<file path="config.mk">
export PLATFORM = asap7
export DESIGN_NAME = keypad_tx_flat
export DESIGN_NICKNAME = d
export VERILOG_FILES = /design/src/rtl/keypad_tx_pkg.sv /design/src/rtl/keypad_tx_if.sv /design/src/rtl/keypad_tx_sync2.sv /design/src/rtl/keypad_tx.sv /design/src/flat_wrapper.sv
export SDC_FILE = /design/constraint.sdc
export NUM_CORES = 1
export LEC_CHECK = 0
export BUFFER_PORTS_ARGS = -buffer_cell BUFx2_ASAP7_75t_R
export CORE_AREA = 1 1 10.9 11.1
export CORNER = BC
export DETAILED_ROUTE_END_ITERATION = 10
export DIE_AREA = 0 0 11.9 12.1
export PLACE_DENSITY = 0.79
export SYNTH_ARGS = -nofsm -noshare
export SYNTH_HDL_FRONTEND = slang
export SYNTH_HIERARCHICAL = 1
export SYNTH_MINIMUM_KEEP_SIZE = 0
export SYNTH_SLANG_ARGS = --single-unit
export TNS_END_PERCENT = 50
</file>
<file path="constraint.sdc">
# times in ps, capacitances in fF
create_clock -name MAX10_CLK1_50 -period 310 [get_ports MAX10_CLK1_50]
set_input_delay 31 -clock MAX10_CLK1_50 [delete_from_list [all_inputs] [get_ports MAX10_CLK1_50]]
set_output_delay 31 -clock MAX10_CLK1_50 [all_outputs]
set_load 5 [all_outputs]
</file>
<file path="src/rtl/keypad_tx_pkg.sv">
// Shared keypad definitions: FSM states, the special key codes that the vault
// side also decodes, and the row/column to code map.
package keypad_pkg;

  typedef enum logic [1:0] {
    SCAN         = 2'd0,
    DEBOUNCE     = 2'd1,
    SEND         = 2'd2,
    WAIT_RELEASE = 2'd3
  } kp_state_t;

  localparam logic [3:0] KEY_CANCEL = 4'hF;
  localparam logic [3:0] KEY_ENTER  = 4'hE;

  function automatic logic [3:0] key_lookup(input logic [1:0] row, input logic [1:0] col);
    logic [3:0] code;
    code = 4'h0;
    case ({row, col})
      4'h0: code = 4'h1;
      4'h1: code = 4'h2;
      4'h2: code = 4'h3;
      4'h3: code = 4'hA;
      4'h4: code = 4'h4;
      4'h5: code = 4'h5;
      4'h6: code = 4'h6;
      4'h7: code = 4'hB;
      4'h8: code = 4'h7;
      4'h9: code = 4'h8;
      4'hA: code = 4'h9;
      4'hB: code = 4'hC;
      4'hC: code = KEY_CANCEL;
      4'hD: code = 4'h0;
      4'hE: code = KEY_ENTER;
      4'hF: code = 4'hD;
      default: code = 4'h0;
    endcase
    return code;
  endfunction

endpackage

</file>
<file path="src/rtl/keypad_tx_if.sv">
// Keypad-to-vault event link. One-way strobe with no ready: each key_validout
// pulse is one event, and key_code is meaningful only while key_validout is high.
interface keypad_tx_if;
  logic       key_validout;
  logic [3:0] key_code;

  modport master (output key_validout, output key_code);
  modport slave  (input  key_validout, input  key_code);
endinterface

</file>
<file path="src/rtl/keypad_tx_sync2.sv">
// Generic two-flop synchronizer for asynchronous inputs; the reset value lets
// active-low inputs come out of reset in their idle state.
module sync2 #(
  parameter int               WIDTH   = 1,
  parameter logic [WIDTH-1:0] RST_VAL = '0
) (
  input  logic             clk,
  input  logic             rst,
  input  logic [WIDTH-1:0] d,
  output logic [WIDTH-1:0] q
);

  logic [WIDTH-1:0] meta;

  always_ff @(posedge clk or posedge rst) begin
    if (rst) begin
      meta <= RST_VAL;
      q    <= RST_VAL;
    end else begin
      meta <= d;
      q    <= meta;
    end
  end

endmodule

</file>
<file path="src/rtl/keypad_tx.sv">
// 4x4 keypad scanner/debouncer that sends one coded event per physical press
// over the keypad_tx_if link; fsm_state exposes the controller state.
module keypad_tx
  import keypad_pkg::*;
#(
  parameter int SCAN_DIV        = 50_000,
  parameter int DEBOUNCE_CYCLES = 1_000_000,
  parameter int VALID_CYCLES    = 16
) (
  input  logic          MAX10_CLK1_50,
  input  logic          reset,
  input  logic [3:0]    kp_row,
  output logic [3:0]    kp_col,
  keypad_tx_if.master   link,
  output kp_state_t     fsm_state
);

  localparam int SW = (SCAN_DIV > 1) ? $clog2(SCAN_DIV) : 1;
  localparam int DW = (DEBOUNCE_CYCLES > 1) ? $clog2(DEBOUNCE_CYCLES) : 1;
  localparam int VW = $clog2(VALID_CYCLES + 1);

  kp_state_t      state, state_nxt;
  logic [3:0]     row_s;
  logic [1:0]     col_idx, col_nxt, lat_row, low_row;
  logic [SW-1:0]  scan_cnt;
  logic [DW-1:0]  deb_cnt;
  logic [VW-1:0]  val_cnt;
  logic           key_valid_q;
  logic [3:0]     key_code_q;
  logic           any_low, lat_row_high, scan_wrap, deb_done, val_done;

  sync2 #(.WIDTH(4), .RST_VAL(4'hF)) u_row_sync (
    .clk (MAX10_CLK1_50),
    .rst (reset),
    .d   (kp_row),
    .q   (row_s)
  );

  assign any_low      = ~&row_s;
  assign lat_row_high = row_s[lat_row];
  assign scan_wrap    = (scan_cnt == SW'(SCAN_DIV - 1));
  assign deb_done     = (deb_cnt == DW'(DEBOUNCE_CYCLES - 1));
  assign val_done     = (val_cnt == VW'(VALID_CYCLES));
  assign col_nxt      = col_idx + 2'd1;

  // Lowest-index low row wins when several rows are active in one column.
  always_comb begin
    low_row = 2'd0;
    for (int i = 3; i >= 0; i--) begin
      if (!row_s[i]) low_row = 2'(i);
    end
  end

  always_comb begin
    state_nxt = state;
    case (state)
      SCAN:         if (any_low) state_nxt = DEBOUNCE;
      DEBOUNCE:     if (lat_row_high) state_nxt = SCAN;
                    else if (deb_done) state_nxt = SEND;
      SEND:         if (val_done) state_nxt = WAIT_RELEASE;
      WAIT_RELEASE: if (!any_low && deb_done) state_nxt = SCAN;
      default:      state_nxt = SCAN;
    endcase
  end

  // col_idx doubles as the latched column: it stays frozen outside SCAN, so a
  // failed debounce resumes scanning from the column that was pressed.
  always_ff @(posedge MAX10_CLK1_50 or posedge reset) begin
    if (reset) begin
      state       <= SCAN;
      col_idx     <= 2'd0;
      kp_col      <= 4'b1110;
      lat_row     <= 2'd0;
      scan_cnt    <= '0;
      deb_cnt     <= '0;
      val_cnt     <= '0;
      key_valid_q <= 1'b0;
      key_code_q  <= 4'h0;
    end else begin
      state <= state_nxt;
      case (state)
        SCAN: begin
          if (any_low) begin
            lat_row <= low_row;
            deb_cnt <= '0;
          end else if (scan_wrap) begin
            scan_cnt <= '0;
            col_idx  <= col_nxt;
            kp_col   <= ~(4'b0001 << col_nxt);
          end else begin
            scan_cnt <= scan_cnt + 1'b1;
          end
        end
        DEBOUNCE: begin
          if (lat_row_high) begin
            scan_cnt <= '0;
          end else if (deb_done) begin
            key_code_q <= key_lookup(lat_row, col_idx);
            deb_cnt    <= '0;
          end else begin
            deb_cnt <= deb_cnt + 1'b1;
          end
        end
        SEND: begin
          // Code was loaded on entry; the strobe starts one cycle later.
          if (val_done) begin
            key_valid_q <= 1'b0;
            val_cnt     <= '0;
          end else begin
            key_valid_q <= 1'b1;
            val_cnt     <= val_cnt + 1'b1;
          end
        end
        WAIT_RELEASE: begin
          if (any_low) begin
            deb_cnt <= '0;
          end else if (deb_done) begin
            deb_cnt  <= '0;
            scan_cnt <= '0;
          end else begin
            deb_cnt <= deb_cnt + 1'b1;
          end
        end
        default: ;
      endcase
    end
  end

  assign link.key_validout = key_valid_q;
  assign link.key_code     = key_code_q;
  assign fsm_state         = state;

endmodule

</file>
<file path="src/flat_wrapper.sv">
// flat-port wrapper written by rule: the top's interface ports become plain ports
module keypad_tx_flat import keypad_pkg::*;
#(
  parameter int SCAN_DIV        = 50_000,
  parameter int DEBOUNCE_CYCLES = 1_000_000,
  parameter int VALID_CYCLES    = 16
)
  (MAX10_CLK1_50, reset, kp_row, kp_col, fsm_state, link_key_validout, link_key_code);
  keypad_tx_if link_i ();
  input  logic MAX10_CLK1_50;
  input  logic reset;
  input  logic [3:0] kp_row;
  output logic [3:0] kp_col;
  output kp_state_t fsm_state;
  output wire logic [$bits(link_i.key_validout)-1:0] link_key_validout;
  output wire logic [$bits(link_i.key_code)-1:0] link_key_code;
  assign link_key_validout = link_i.key_validout;
  assign link_key_code = link_i.key_code;
  keypad_tx #(.SCAN_DIV(SCAN_DIV), .DEBOUNCE_CYCLES(DEBOUNCE_CYCLES), .VALID_CYCLES(VALID_CYCLES)) u_core (.MAX10_CLK1_50(MAX10_CLK1_50), .reset(reset), .kp_row(kp_row), .kp_col(kp_col), .link(link_i), .fsm_state(fsm_state));
endmodule
</file>
# [Word level (Yosys, flattened, before mapping)]
# Memories as Yosys holds them, arrays and structs flattened. A register that Yosys moved wholly into a read port is not among the register bits.
# Index checks and enable logic that the tools add are counted.
[word_totals] n_memories=1 mem_bits_rw=0 wordCells=70 rom_bits=64 ff_bits=60 latch_bits=0
[classes] n_div=0 order_cmp=1 eq_ne=15 addsub=4 bitwise=3 n_mux=25 reduce_logical=10 mul=0 shifts=1
[mem_list] name="(no name shown)" depth=16 word_bits=4 read_ports=1 rd_clocked_by_memory_dff=1 write_ports=0 line="keypad_tx_pkg.sv:18" text="case ({row, col})"
[ops] operator="16-bit two-way mux" n=5
[ops] operator="20-bit two-way mux" n=4
[ops] operator="20-bit case mux with 3 select lines" n=1
[ops] operator="16-bit case mux with 3 select lines" n=1
[ops] operator="20-bit by 1-bit adder with 20-bit output, second input constant" n=1
[ops] operator="20-bit equality test, second input constant" n=1
[ops] operator="2-bit two-way mux" n=9
[ops] operator="16-bit by 1-bit adder with 16-bit output, second input constant" n=1
[ops] operator="16-bit equality test, second input constant" n=1
[ops] operator="2-bit by 1-bit inequality test with 1-bit output, second input constant" n=6
[ops] operator="2-bit case mux with 4 select lines" n=1
[ops] operator="4-bit AND reduction" n=2
[ops] operator="3-bit AND reduction" n=2
[ops] operator="6-bit AND reduction" n=1
[ops] operator="5-bit by 1-bit adder with 5-bit output, second input constant" n=1
[ops] operator="5-bit equality test, second input constant" n=1
[ops] operator="5-bit two-way mux" n=1
[ops] operator="5-bit AND reduction" n=1
[ops] operator="2-bit equality test, second input constant" n=2
[ops] operator="2-bit inequality test, second input constant" n=2
[ops] operator="4-bit inverter" n=1
[ops] operator="1-bit by 2-bit left shift with 4-bit output, first input constant" n=1
[ops] operator="2-bit by 3-bit less-than comparator with 1-bit output, second input constant" n=1
[ops] operator="3-bit by 1-bit inequality test with 1-bit output, second input constant" n=1
[ops] operator="9 further kinds" n=11

# [Depth between registers and ports, before layout]
[logic_depth] word_depth=4 ltp_mapped=10 mapped_depth_nobuf=7

# [Hierarchy]
# Netlist, hierarchy kept.
[modules_own_cells] mod="keypad_tx" seq_area_each_um2=21.228 instances=1 area_each_um2=48.187 cells_each=340
[modules_own_cells] mod="sync2" seq_area_each_um2=3.033 instances=1 area_each_um2=3.732 cells_each=18

# [Least setup slack after synthesis]
# OpenSTA, ideal clock, no wires.
[synth_timing] kind="flip-flop to flip-flop" startpoint="reg u_core.deb_cnt[16]" endpoint="reg u_core.scan_cnt[2]" t_arrival_ps=229.8 path_slack_ps=75.0 stages_incl_launch_ff=9 t_required_ps=304.7 path_cell_list="DFFASRHQNx1 > OR3x1 > OR5x1 > OR4x1 > OA211x2 > BUFx6f > BUFx12f > AO21x1 > OA21x2"
[synth_via] elab_chain_len=3
[synth_lines] element="start, declared" line="keypad_tx.sv:26" text="logic [DW-1:0] deb_cnt;"
[synth_lines] element="start signal, assigned" line="keypad_tx.sv:101" text="deb_cnt <= deb_cnt + 1'b1;"
[synth_lines] element="start signal, assigned" line="keypad_tx.sv:121" text="deb_cnt <= deb_cnt + 1'b1;"
[synth_lines] element="20-bit equality test" line="keypad_tx.sv:42" text="assign deb_done = (deb_cnt == DW'(DEBOUNCE_CYCLES - 1));"
[synth_lines] element="2-bit by 1-bit inequality test with 1-bit output (no line)"
[synth_lines] element="5-bit AND reduction (no line)"
[synth_lines] element="end signal, assigned" line="keypad_tx.sv:91" text="scan_cnt <= scan_cnt + 1'b1;"
[synth_lines] element="end, declared" line="keypad_tx.sv:25" text="logic [SW-1:0] scan_cnt;"
# No other way between the ends.
# A chain may end at the register's enable or synchronous reset.

# [Worst setup path in the final report]
[layout_timing] startpoint="reg u_core.deb_cnt[16]" endpoint="reg u_core.deb_cnt[7]"
[layout_via] elab_chain_len=4 word_cells_on_any_way=5
[layout_lines] element="20-bit equality test (*)" line="keypad_tx.sv:42"
[layout_lines] element="20-bit two-way mux (*)" line="keypad_tx.sv:97, keypad_tx.sv:117"
[layout_lines] element="20-bit two-way mux (on tied branches)" line="keypad_tx.sv:115, keypad_tx.sv:95"
[layout_lines] element="20-bit case mux with 3 select lines (*)" line="keypad_tx.sv:81" text="case (state)"
# Every way passes the cells marked *; elsewhere a longest branch is shown, timed or not. The select of a mux whose other input is x is not followed.

==> summary.md <==
| Metric | Value |
|---|---|
| IO Port Bufs | `16` |
| Area growth syn-to-layout | `14.5%` |
| Launch instance of the worst register-to-register path | `u_core/deb_cnt[16]` |
| Stage delay of the slowest cell on the critical path | `55 ps` |
| Total wirelength of the detailed-routed design | `842 µm` |
| Max Clk Rate | `3.76 GHz` |
| Largest net degree at the start of global routing | `25` |
| Ratio of cells with drive above 1 in the final layout | `0.279` |
| First-pass GRT wire length | `1430 µm` |
| Number of max-capacitance violations reported | `0` |
| Post-detail-place hpwl | `611 µm` |
| Required @ worst endpoint | `351 ps` |
| Number of buffers created by CTS | `9` |
| Slew of the pin with the lowest slew margin | `116 ps` |
| Residual overflow from global routing | `0` |
| Clock tree from TritonCTS | `built` |
| Post-Synthesis Cell Area | `51.9 µm²` |
| Core Box Area | `98.2 µm²` |
| Final layout net count | `453` |
| Die W | `11.9 µm` |
| Highest fanout seen on the critical path | `20` |
| Number of vias in the routed layout | `3,485` |
| Insertion delay of the later-clocked pin in the worst-skew pair | `46 ps` |
| DR WL M4 | `87 µm` |
| GRT Overall Usage | `0.0757` |
| Top-level port count | `17` |
| Maximum buffer depth of the clock tree | `2` |
| Final critical-path setup slack | `44.1 ps` |
| Status | `finished, final reports clean` |
| First element of the critical path | `u_core/deb_cnt[16]` |
| Routed Antenna Nets | `0` |
| Clock root buffer | `BUFx2` |
| CP Capture Type | `flip-flop` |
| Slowest library cell on the worst path | `DFFASRHQNx1` |
| Starting density of the core | `0.529` |
| Final Cell Area | `59.4 µm²` |
| Detailed Route Iter0 Violations | `108` |
| CP Launch Type | `flip-flop` |
| Diodes inserted | `0` |
| Min Clock Period, post-route | `266 ps` |
| Clk pin slew, worst setup/hold paths | `25 ps` |
| Worst-path cell chain | `OR3x1 -> OR5x1 -> OR4x1 -> AO21x1 -> OA211x2` |
| Most repeated cell in the gate-level netlist after synthesis | `DFFASRHQNx1` |
| Static power due to leakage | `0.0271 µW` |
| Worst slack after detailed placement | `52.1 ps` |
| Leading post-synthesis cells by cell area | `DFFASRHQNx1 (47%), OAI21x1 (5.8%), AO21x1 (5.4%)` |
| Distinct cells, synth | `36` |
| Launch point of the worst hold path | `kp_row[0]` |
| Number of clock sinks | `64` |
| Hold Worst Slack | `4.73 ps` |
| Number of instances resized during post-cts repair | `0` |
| Fraction of the cycle the final worst path needs | `0.858` |
| Detailed-route wire length per cell | `1.60 µm` |
| Worst slew slack as a fraction of its limit | `0.636` |
| Post-CTS Setup Repair Bufs | `0` |
| # rows | `37` |
| Arr. time, crit path | `307 ps` |
| Most used standard cells in the synthesized netlist | `DFFASRHQNx1 (64), INVx1 (40), AO21x1 (32), OAI21x1 (26), OR3x1 (20)` |
| Vertical extent of the die | `12.1 µm` |
| Worst clock skew | `3.50 ps` |
| #FFs+latches synth | `64` |
| Share of synthesized flip-flops with an asynchronous set or reset | `1.00` |
| Peak supply drop | `0.00420 V` |
| Power density of the placed cells | `13,600 nW/µm²` |
| Sum of routed wire segments on M2 | `325 µm` |
| Syn Inst Count | `358` |
| Slew Viols, Final | `0` |
| DRC errors left | `0` |
| Die footprint | `144 µm²` |
| M3 wirelength from detailed routing | `413 µm` |
| Post-CTS Hold Fix Bufs | `10` |
| Instance area after placement | `57.0 µm²` |
| Post-synth top area cell | `DFFASRHQNx1` |
| Top delay family on crit path | `compound AO/OA/AOI/OAI gates` |
| Warning count from the yosys run | `34` |
| Final setup fails | `0` |
| Count of final hold-check violations | `0` |
| Setup repair after global routing missed its margin | `false` |
| Mean number of vias per cell | `6.63` |
| Total buffers and inverters traversed by the critical path | `0` |
| Final RePlAce weighted congestion | `0.560` |
| Classification of the worst-slack hold path | `input port to flip-flop` |
| Critical Setup Path Class | `flip-flop to flip-flop` |
| Share of synthesized area occupied by flip-flops and latches | `0.467` |
| Yosys top cell area share | `0.467` |
| Via count of the first global-routing pass | `3,217` |
| Setup_tns | `0 ps` |
| Syn_area_per_cell | `0.145 µm²` |
| Design Power | `808 µW` |
| Commonest register cell after synthesis | `DFFASRHQNx1` |
| First-pass iteration count of the detailed router | `4` |
| H-tree depth | `3` |
## cells by family (layout without fill, tap and decap cells)
group,after synthesis,after routing,share of synthesized area
AOI/OAI and AO/OA,102,102,0.217
buffers and inverters,64,96,0.0730
xor gates and xnor gates,11,11,0.0340
and+or+nand+nor,115,115,0.207
DFF,64,64,0.467
other,2,64,0.00168
## cell usage in the layout (no fill, tap or decap), types with 8 or more instances in the layout
cell	synthesis	final
AND2x2	13	13
AND3x1	14	14
AO21x1	32	32
BUFx2	11	35
DFFASRHQNx1	64	64
INVx1	40	40
INVx3	9	10
NAND2x1	19	19
OA211x2	8	8
OA21x2	19	19
OAI21x1	26	26
OR2x2	13	13
OR3x1	20	20
OR4x1	14	14
TIEHIx1	2	64
## report_power, final
part	internal [µW]	leakage [µW]	switching, µW
combinational	139	0.0191	184
sequential	225	0.00662	28.6
clock	116	0.00133	115
## layer usage
metal  vias up  global-route usage  part of all wire
M1        1358                   -                 -
M2        1885               0.188              0.39
M3         227               0.144              0.49
M4          15              0.0176              0.10
M5           0              0.0253             0.018
M6           0                   0                 0
M7           -                   0                 0
## worst reg2reg max path: stages, from the launching register on
cell	delay, ps
DFFASRHQNx1	55
OR3x1	34
OR5x1	34
OR4x1	32
AO21x1	51
OA211x2	54
## worst paths after layout
check | endpoint | cells after the start | slack [ps]
min in group asynchronous | u_core/u_row_sync/meta[2] | 4 | 10
min reg2reg | u_core/u_row_sync/q[3] | 1 | 32
max in group asynchronous | u_core/deb_cnt[15] | 4 | 218
max reg2reg | u_core/deb_cnt[7] | 5 | 44
max | u_core/deb_cnt[7] | 5 | 44
min | u_core/u_row_sync/meta[0] | 3 | 5
## layout make-up
cell class,count,area [µm²]
clock inverters,3,0.248
flip-flops and latches,64,24.3
multi-input cells,228,23.8
repair buffers,30,2.25
fillers,519,38.8
clock buffers,13,1.47
inverters,50,2.46
well taps,74,2.16
tie cells,64,2.80
## registers in the layout, summed over array words and instances (netlist names)
| signal | cells |
|---|---|
| u_core/deb_cnt | 20 |
| u_core/scan_cnt | 16 |
| u_core/val_cnt | 5 |
| u_core/kp_col | 4 |
| u_core/link.key_code | 4 |
| u_core/u_row_sync/meta | 4 |
| u_core/u_row_sync/q | 4 |
| u_core/col_idx | 2 |
| u_core/fsm_state | 2 |
| u_core/lat_row | 2 |
| u_core/link.key_validout | 1 |
## through the flow
step,util,cells
after detailed placement,0.580,500
after floorplan,-,420
after global placement,0.580,500
final,0.605,526
after global routing,0.605,526
after CTS,0.605,526
Note: power is estimated with default switching activity, not from simulation.
